**src/rtl/t5_lsu.sv**
```systemverilog
// t5_lsu: memory-stage load/store unit.
//
// This unit takes the execute-stage opcode, size field, effective address and
// replicated store data. It runs one data-bus transaction at a time using a
// stb/ack handshake, and only one transaction can be outstanding. It returns
// the loaded lane, aligned and sign- or zero-extended.
//
// While the access is in flight, mstl holds the pipeline. The access ends in
// one of three ways: it completes, it times out, or it is rejected as
// misaligned or of illegal size.
//
// Ports:
//   sclk, srst     clock; synchronous active-high reset
//   xopc[6:2]      opcode: 5'h00 LOAD, 5'h08 STORE, any other value = no access
//   xfn3[14:12]    size/sign: 000 B, 001 H, 010 W, 100 BU, 101 HU
//   xea            effective address
//   xdat           store data, already replicated across the byte lanes
//   dwb_*          data bus master: adr/dat/sel/we/stb out, dat_i/ack_i in
//   mdat           load result, valid in DONE
//   mstl           pipeline stall (combinational)
//   mmis, merr     misaligned/illegal-size fault and bus-timeout fault,
//                  both valid in DONE
module t5_lsu #(
  parameter int unsigned XLEN = 32,
  parameter int unsigned TMO  = 16
) (
  input  logic            sclk,
  input  logic            srst,
  input  logic [6:2]      xopc,
  input  logic [14:12]    xfn3,
  input  logic [XLEN-1:0] xea,
  input  logic [XLEN-1:0] xdat,
  output logic [XLEN-1:0] dwb_adr_o,
  output logic [XLEN-1:0] dwb_dat_o,
  output logic [3:0]      dwb_sel_o,
  output logic            dwb_we_o,
  output logic            dwb_stb_o,
  input  logic [XLEN-1:0] dwb_dat_i,
  input  logic            dwb_ack_i,
  output logic [XLEN-1:0] mdat,
  output logic            mstl,
  output logic            mmis,
  output logic            merr
);

  typedef enum logic [1:0] {
    S_IDLE,
    S_BUSY,
    S_DONE
  } state_t;

  localparam logic [7:0] TMO_LAST = 8'(TMO - 1);

  state_t      state, state_nxt;
  logic [7:0]  cnt;
  logic [1:0]  ea_q;
  logic [2:0]  fn3_q;

  logic        is_ld, is_st, req, illegal, mis, bad, timeout;
  logic [1:0]  sz;
  logic [3:0]  sel_nxt;
  logic [7:0]  byte_v;
  logic [15:0] half_v;
  logic        sgn;
  logic [XLEN-1:0] ld_ext;

  // Request decode and fault classification
  always_comb begin
    is_ld   = (xopc == 5'h00);
    is_st   = (xopc == 5'h08);
    req     = is_ld | is_st;
    sz      = xfn3[13:12];
    illegal = (sz == 2'b11) | (is_st & xfn3[14]) | (is_ld & (xfn3 == 3'b110));
    mis     = ((sz == 2'b01) & xea[0]) | ((sz == 2'b10) & (xea[1:0] != 2'b00));
    bad     = illegal | mis;
    case (sz)
      2'b00:   sel_nxt = 4'b0001 << xea[1:0];
      2'b01:   sel_nxt = xea[1] ? 4'b1100 : 4'b0011;
      default: sel_nxt = 4'b1111;
    endcase
  end

  // Lane extraction. This uses the offset and size latched at issue, so the
  // result does not depend on what the stalled pipeline presents meanwhile.
  always_comb begin
    case (ea_q)
      2'd0:    byte_v = dwb_dat_i[7:0];
      2'd1:    byte_v = dwb_dat_i[15:8];
      2'd2:    byte_v = dwb_dat_i[23:16];
      default: byte_v = dwb_dat_i[31:24];
    endcase
    half_v = ea_q[1] ? dwb_dat_i[31:16] : dwb_dat_i[15:0];
    case (fn3_q[13:12])
      2'b00: begin
        sgn    = ~fn3_q[14] & byte_v[7];
        ld_ext = {{(XLEN-8){sgn}}, byte_v};
      end
      2'b01: begin
        sgn    = ~fn3_q[14] & half_v[15];
        ld_ext = {{(XLEN-16){sgn}}, half_v};
      end
      default: begin
        sgn    = 1'b0;
        ld_ext = dwb_dat_i;
      end
    endcase
  end

  assign timeout = (cnt == TMO_LAST);

  always_ff @(posedge sclk) begin
    if (srst) state <= S_IDLE;
    else      state <= state_nxt;
  end

  always_comb begin
    state_nxt = state;
    mstl      = 1'b0;
    case (state)
      S_IDLE: begin
        mstl = req;
        if (req) state_nxt = bad ? S_DONE : S_BUSY;
      end
      S_BUSY: begin
        mstl = 1'b1;
        if (dwb_ack_i || timeout) state_nxt = S_DONE;
      end
      S_DONE:  state_nxt = S_IDLE;
      default: state_nxt = S_IDLE;
    endcase
  end

  // Bus registers and results. An ack that arrives in the timeout cycle is
  // checked first, so the ack takes priority over the timeout.
  always_ff @(posedge sclk) begin
    if (srst) begin
      dwb_stb_o <= 1'b0;
      dwb_we_o  <= 1'b0;
      dwb_sel_o <= '0;
      dwb_adr_o <= '0;
      dwb_dat_o <= '0;
      mdat      <= '0;
      mmis      <= 1'b0;
      merr      <= 1'b0;
      cnt       <= '0;
      ea_q      <= '0;
      fn3_q     <= '0;
    end else begin
      case (state)
        S_IDLE: begin
          if (req && !bad) begin
            dwb_stb_o <= 1'b1;
            dwb_we_o  <= is_st;
            dwb_adr_o <= {xea[XLEN-1:2], 2'b00};
            dwb_dat_o <= xdat;
            dwb_sel_o <= sel_nxt;
            ea_q      <= xea[1:0];
            fn3_q     <= xfn3;
            cnt       <= '0;
          end else if (req) begin
            mmis <= 1'b1;
            mdat <= '0;
          end
        end
        S_BUSY: begin
          if (dwb_ack_i) begin
            dwb_stb_o <= 1'b0;
            mdat      <= dwb_we_o ? '0 : ld_ext;
          end else if (timeout) begin
            dwb_stb_o <= 1'b0;
            merr      <= 1'b1;
            mdat      <= '0;
          end else begin
            cnt <= cnt + 8'd1;
          end
        end
        S_DONE: begin
          mmis <= 1'b0;
          merr <= 1'b0;
          cnt  <= '0;
        end
        default: ;
      endcase
    end
  end

endmodule

```
**config.mk**
```make
export PLATFORM = ihp-sg13g2
export DESIGN_NAME = t5_lsu
export DESIGN_NICKNAME = d
export VERILOG_FILES = /design/src/rtl/t5_lsu.sv
export SDC_FILE = /design/constraint.sdc
export NUM_CORES = 1
export LEC_CHECK = 0
export BUFFER_PORTS_ARGS = -buffer_cell sg13g2_buf_4
export CAP_MARGIN = 10
export CORE_MARGIN = 25
export CORE_UTILIZATION = 49
export DETAILED_ROUTE_END_ITERATION = 6
export GPL_TIMING_DRIVEN = 0
export HOLD_SLACK_MARGIN = 0.02
export PLACE_DENSITY = 0.81
export RECOVER_POWER = 50
export SYNTH_ARGS = -nofsm -noshare
export SYNTH_HDL_FRONTEND = slang
export SYNTH_SLANG_ARGS = --single-unit
export TNS_END_PERCENT = 10
```
**constraint.sdc**
```tcl
create_clock -name sclk -period 1.5 [get_ports sclk]
set_clock_uncertainty 0.15 [all_clocks]
set_input_delay 0.075 -clock sclk [delete_from_list [all_inputs] [get_ports sclk]]
set_output_delay 0.075 -clock sclk [all_outputs]
set_load 0.02 [all_outputs]
```
==> run metrics, run 1 <==
Die Wd between 150 and 200 um; Worst-path clk slew 0.04 ns; worst skew pair latency around 0.33 ns; number of fill cells 592; Critical R2R Launch cnt[6]; CP bufs+invs 3; critical path depth 8; final wirelength a little over 30000 um; routability cong. about 0.6; detailed placement HPWL a little over 20000 um; worst-margin pin slew approximately 0.24 ns; unrepaired setup endpoints after global routing yes; Die H between 150 and 200 um; Final Cycle Share 100%; clock root buffer buf_4; share of layout cells above drive strength 1 ~17%; sequential element share of the synthesized area roughly 62%; DRT Metal2 WL around 17000 um; Routed Antenna Nets 0; Hold Vio Cnt, Final 0; Post-Syn Area between 0.008 and 0.009 mm2; reg2reg end mdat[15]; H-tree depth 4; Seq cells post-synth roughly 110; register area roughly 0.0055 mm2; leakage power between 0.3 and 0.4 uW; syn avg cell area 16.8 um2; uppermost layer routed Metal5; peak supply drop 10700 uV; initial drt markers 488; ranking of synthesized cells by area dfrbpq_1, nand2_1, a21oi_1, o21ai_1, inv_1; Critical Path Sink Type register; PnR worst setup slack -0.00204 ns; vias in the first global route 5535; max_cap viols 0; Yosys warnings 1; WP data required approximately 1.5 ns; layout net count between 1000 and 1500; peak per-stage delay on the critical path 0.23 ns; Place WS -0.245 ns; Initial Util around half; post-synth top area cell dfrbpq_1; row cnt 35; aggregate global routing overflow 0; CP cell instances or4_1, o21ai_1, a22oi_1, o21ai_1, buf_4, buf_8, buf_16, o21ai_1; pwr/cell area ~420 mW/mm2; Die ar. 0.0339 mm2; status finished, violations left; number of I/O pins 212; Clock Sink Count 112; Register-to-Register Path Depth 8; All-Layer GR Usage about an eighth; largest net degree at the start of global routing 17; Pwr Total just over 6000 uW; global-route wire length before repair roughly 43000 um; area occupied by multi-input gates 0.00284 mm2; Synth top area share between 60% and 70%; Tap Count 0; initial antenna violation count 0; Post-Syn Instances about 530; end point of the critical path mdat[15]; TritonRoute pass-1 iters 4; fin cells slightly above 1000; number of I/O port buffers about 210; fin util about 84%; Metal3 wire length 12000 um; via count approximately 5600; HP Class input pin to register; WL Metal4 about 1600 um; crit path from cnt[6]; Worst EP arrival ~1.5 ns; critical path class register to register; dpl cells slightly below 900; Core Region approximately 0.018 mm2; Slew Limit Fails 0; Distinct cells, synth 26; Post-route DRC 0; crit path max-delay cell type or4_1; cts bufs inserted 17; area grow syn2layout 67.3%; setup violators final 1; antenna cell count 0; reg-to-reg slack, setup -0.002 ns; max-fanout violation count 1; failing checks fanout limit, setup timing; Via density approximately 5.5; crit start category register; Largest delay share family, worst path compound AO/OA/AOI/OAI gates; wire length per cell a little over 30 um; CTS Buffer Depth 2; Post-Place Cell Area about 0.013 mm2; critical path's most frequent cell o21ai_1; min cycle time layout ~1.5 ns; Max Freq 666 MHz; CP Max Fanout 8; Design Area, Final 0.0148 mm2; CTS tree done; Slew HR about nine tenths
-- report_power, final --
part           internal (uW)  total [uW]  switching, uW
Combinational            348         565            217
Sequential              4070        4070           9.46
Clock                    805        1520            711
Total                   5220        6160            938
-- timing repair --
action	in CTS	in global routing
hold buffers	107	0
resized for setup	14	27
endpoints found under the hold margin	104	0
setup endpoints to repair	86	92
setup buffers	5	16
cloned	0	0
pin swaps	5	15
-- kinds of logic after synthesis --
logic type | after synthesis | synth area share [%]
compound gates | 118 | 12.6
mux | 1 | 0.206
flops | 112 | 62.2
simple gates | 210 | 18.2
buf+inv | 76 | 5.68
xor+xnor | 6 | 0.987
other cells | 2 | 0.165
-- flip-flops by register name, indices dropped and copies added, names as in the netlist, 2 cells and up --
signal / flops
cnt: 8
dwb_adr_o: 30
dwb_dat_o: 32
dwb_sel_o: 4
mdat: 32
state: 2
-- area by class of cell --
type / count / share of cell area [%]
plain buffers: 35 / 2.23
flip-flops and latches: 112 / 37.2
multi-input cells: 335 / 19.3
inverters: 41 / 1.51
repair buffers: 366 / 31.5
tie cells: 114 / 5.61
clock buffers: 17 / 2.66
-- worst min path at each step --
stage                       start       end  slack, ns  depth (start not counted)
floorplan            dwb_dat_i[0]   mdat[0]       0.02                          2
global placement    dwb_dat_i[11]  mdat[11]       0.09                          3
detailed placement  dwb_dat_i[22]  mdat[22]       0.09                          3
CTS                       xopc[6]    cnt[4]       0.08                          7
global route              xopc[6]    cnt[3]       0.11                          7
finish                    xopc[6]    cnt[4]       0.10                          7
-- layout by cell type (no fill, tap or decap), drive strengths merged --
cell and n:
buf 311, nand2 161, tiehi 112, dfrbpq 112, dlygate4sd3 107, a21oi 70
inv 41, o21ai 39, nor2 21, nor3 7, a221oi 6, xnor2 6
nand2b 5, and2 4, nor4 4, nor2b 3, nand3 2, a22oi 2
tielo 2, nand4 1, or4 1, or2 1, a21o 1, mux2 1
-- cells in the mapped netlist --
cell type / n
nand2b_1: 5
buf_4: 1
nand2_1: 161
nor2b_1: 3
a21oi_1: 70
o21ai_1: 39
buf_2: 9
tiehi: 1
nor3_1: 7
mux2_1: 1
tielo: 1
nor4_1: 3
nand3_1: 2
nand4_1: 1
a221oi_1: 6
a22oi_1: 2
xnor2_1: 6
inv_1: 41
dfrbpq_1: 112
or4_1: 1
nor4_2: 1
or2_2: 1
nor2_1: 21
and2_1: 4
a21o_1: 1
buf_1: 25
-- routing by layer --
layer	track usage, %	up-vias
Metal2	32.4	2673
Metal1	-	2668
Metal5	0	-
Metal3	16.1	254
Metal4	0.399	2
-- through the flow --
step                      hold slack, ns   TNS [ns]
after global routing               0.107      -2.04
after CTS                         0.0753  -0.000898
final                              0.102   -0.00204
after floorplan                   0.0206          0
after detailed placement          0.0888     -13.49
after global placement            0.0864      -1.17
-- worst reg2reg max path: cells and delay by family, from the launching register on --
family | cells | stage delay [ns]
flops | 1 | 0.19
simple gates | 1 | 0.23
compound gates | 4 | 0.47
buf+inv | 3 | 0.32
No activity file was read; power rests on OpenSTA's default activity.
==> run 2, diff against run 1 <==
- CELL_PAD_IN_SITES_DETAIL_PLACEMENT: default -> 2
- CELL_PAD_IN_SITES_GLOBAL_PLACEMENT: default -> 2
- CORE_UTILIZATION: 49 -> 31
- PLACE_DENSITY: 0.81 -> default
- PLACE_DENSITY_LB_ADDON: default -> 0.1
==> run metrics, run 2 (synthesis results as in run 1) <==
Design Area, Final 0.0151 mm2 (+2.3%); Worst-path clk slew 0.03 ns (about the same); Core Region 0.0279 mm2 (+58%); crit start category register; Post-route DRC 0 (unchanged); CTS tree done; Routed Antenna Nets 0 (unchanged); final wirelength 33600 um (+8.9%); cts bufs inserted 17 (unchanged); share of layout cells above drive strength 1 17.9% (+0.68 points); worst-margin pin slew 0.292 ns (+0.0555 ns); leakage power 0.907 uW (+180%); Largest regs dwb_dat_o x32, mdat x32, dwb_adr_o x30; area grow syn2layout 71.2%; WL Metal4 409 um (-75%); most frequent cells in the layout nand2_1, buf_1, buf_4, tiehi, dlygate4sd3_1; number of I/O pins 212 (unchanged); Critical R2R Launch cnt[6]; most used routing layer Metal2; via count 5161 (-7.8%); hold path start xopc[6]; crit path from cnt[6]; max_cap viols 0 (unchanged); GRT Metal4 Usage 0.0918% (-0.31 points); initial antenna violation count 0 (unchanged); worst skew pair latency 0.30 ns (-0.03 ns); DRT Metal2 WL 19800 um (+15%); number of fill cells 1711 (+190%); routability cong. 0.577 (-4.4%); Die H 219 um (+19%); peak supply drop 19100 uV (+79%); setup violators final 0 (-1); wire length per cell 33.1 um (+9.5%); Slew Limit Fails 0 (unchanged); vias in the first global route 5819 (+5.1%); failing checks fanout limit; GR Util Metal2 24.9% (-7.5 points); pwr/cell area 471 mW/mm2 (+13%); H-tree depth 4 (unchanged); Die Wd 219 um (+19%); Initial Util 31.6% (-18 points); Worst EP arrival 1.51 ns (-0.03 ns); status finished, violations left; antenna cell count 0 (unchanged); Max Freq 676 MHz (+1.5%); GRT Metal3 Usage 13.2% (-2.9 points); largest net degree at the start of global routing 17 (unchanged); Fin Hold WS 0.0800 ns (-0.0215 ns); Final Cycle Share 98.6% (-1.5 points); Post-Place Cell Area 0.0129 mm2 (unchanged); Slew HR 88.4% (-2.2 points); Tap Count 0 (unchanged); HP Class input pin to register; Via density 5.08 (-7.3%); Die ar. 0.0478 mm2 (+41%); CP Max Fanout 8 (unchanged); number of I/O port buffers 208 (unchanged); max-fanout violation count 1 (unchanged); detailed placement HPWL 23500 um (+15%); global-route wire length before repair 48600 um (+12%); unrepaired setup endpoints after global routing yes; TritonRoute pass-1 iters 4 (unchanged); layout net count 1124 (-0.44%); Critical Path Sink Type register; commonest non-fill, non-tap cell in the layout nand2_1; aggregate global routing overflow 0 (unchanged); WP data required 1.53 ns (about the same); CTS Buffer Depth 2 (unchanged); clock root buffer buf_8; critical path class register to register; initial drt markers 185 (-62%); Metal3 wire length 13400 um (+11%); min cycle time layout 1.48 ns (-0.0228 ns); All-Layer GR Usage 9.23% (-2.5 points); Hold Vio Cnt, Final 0 (unchanged); Clock Sink Count 112 (unchanged); row cnt 44 (+26%)
==> run 2: worst paths after layout <==
| check | slack (ns) | cells past startpoint | endpoint |
|---|---|---|---|
| max | 0.02 | 8 | mdat[27] |
| min | 0.08 | 5 | state[1] |
| max reg2reg | 0.02 | 8 | mdat[27] |
| min reg2reg | 0.14 | 2 | dwb_adr_o[18] |
==> run 2: layout make-up <==
cell class                 count  area [um2]  share of cell area, %
tie                          114         827                   5.48
inverter                      41         223                   1.48
buffer                        35         328                   2.17
timing repair buffer         361        4630                   30.7
sequential                   112        5500                   36.4
multi-input combinational    335        2840                   18.8
clock buffer                  17         749                   4.96
==> run 2: metrics by stage <==
stage / total power (uW) / setup TNS, ns / util [%] / instances / setup WS, ns
after detailed placement: 4460 / -24.18 / 46.1 / 875 / -0.374
after global placement: 4440 / -4.59 / 45.3 / 845 / -0.159
after floorplan: 4230 / 0 / - / 637 / 0.180
after global routing: 7280 / -2.10 / 54.0 / 1015 / -0.105
final: 7110 / 0 / 54.0 / 1015 / 0.0208
after CTS: 7130 / -0.394 / 55.8 / 1009 / -0.0560
==> run 2: metal layers <==
layer	vias to the layer above	part of all wire, %
Metal1	2645	-
Metal3	45	40
Metal2	2471	59
Metal4	0	1.2
Metal5	-	0
==> run 2: repair_timing <==
action,CTS,global route
endpoints found under the hold margin,103,0
setup buffers,9,6
setup endpoints to repair,95,85
hold buffers,108,0
gates cloned,0,0
gates resized for setup,21,24
pin swaps,8,11
==> run 2: power breakdown <==
part	switching, uW	internal, uW
Combinational	221	344
Clock	861	1600
Sequential	9.36	4070
==> run 2: worst max-delay path: stages, from the launching register on <==
cell and delay [ns]:
dfrbpq_2 0.18, or4_1 0.22, o21ai_1 0.13, a22oi_1 0.12, o21ai_1 0.15, buf_4 0.16, buf_8 0.09, buf_8 0.08
o21ai_1 0.07
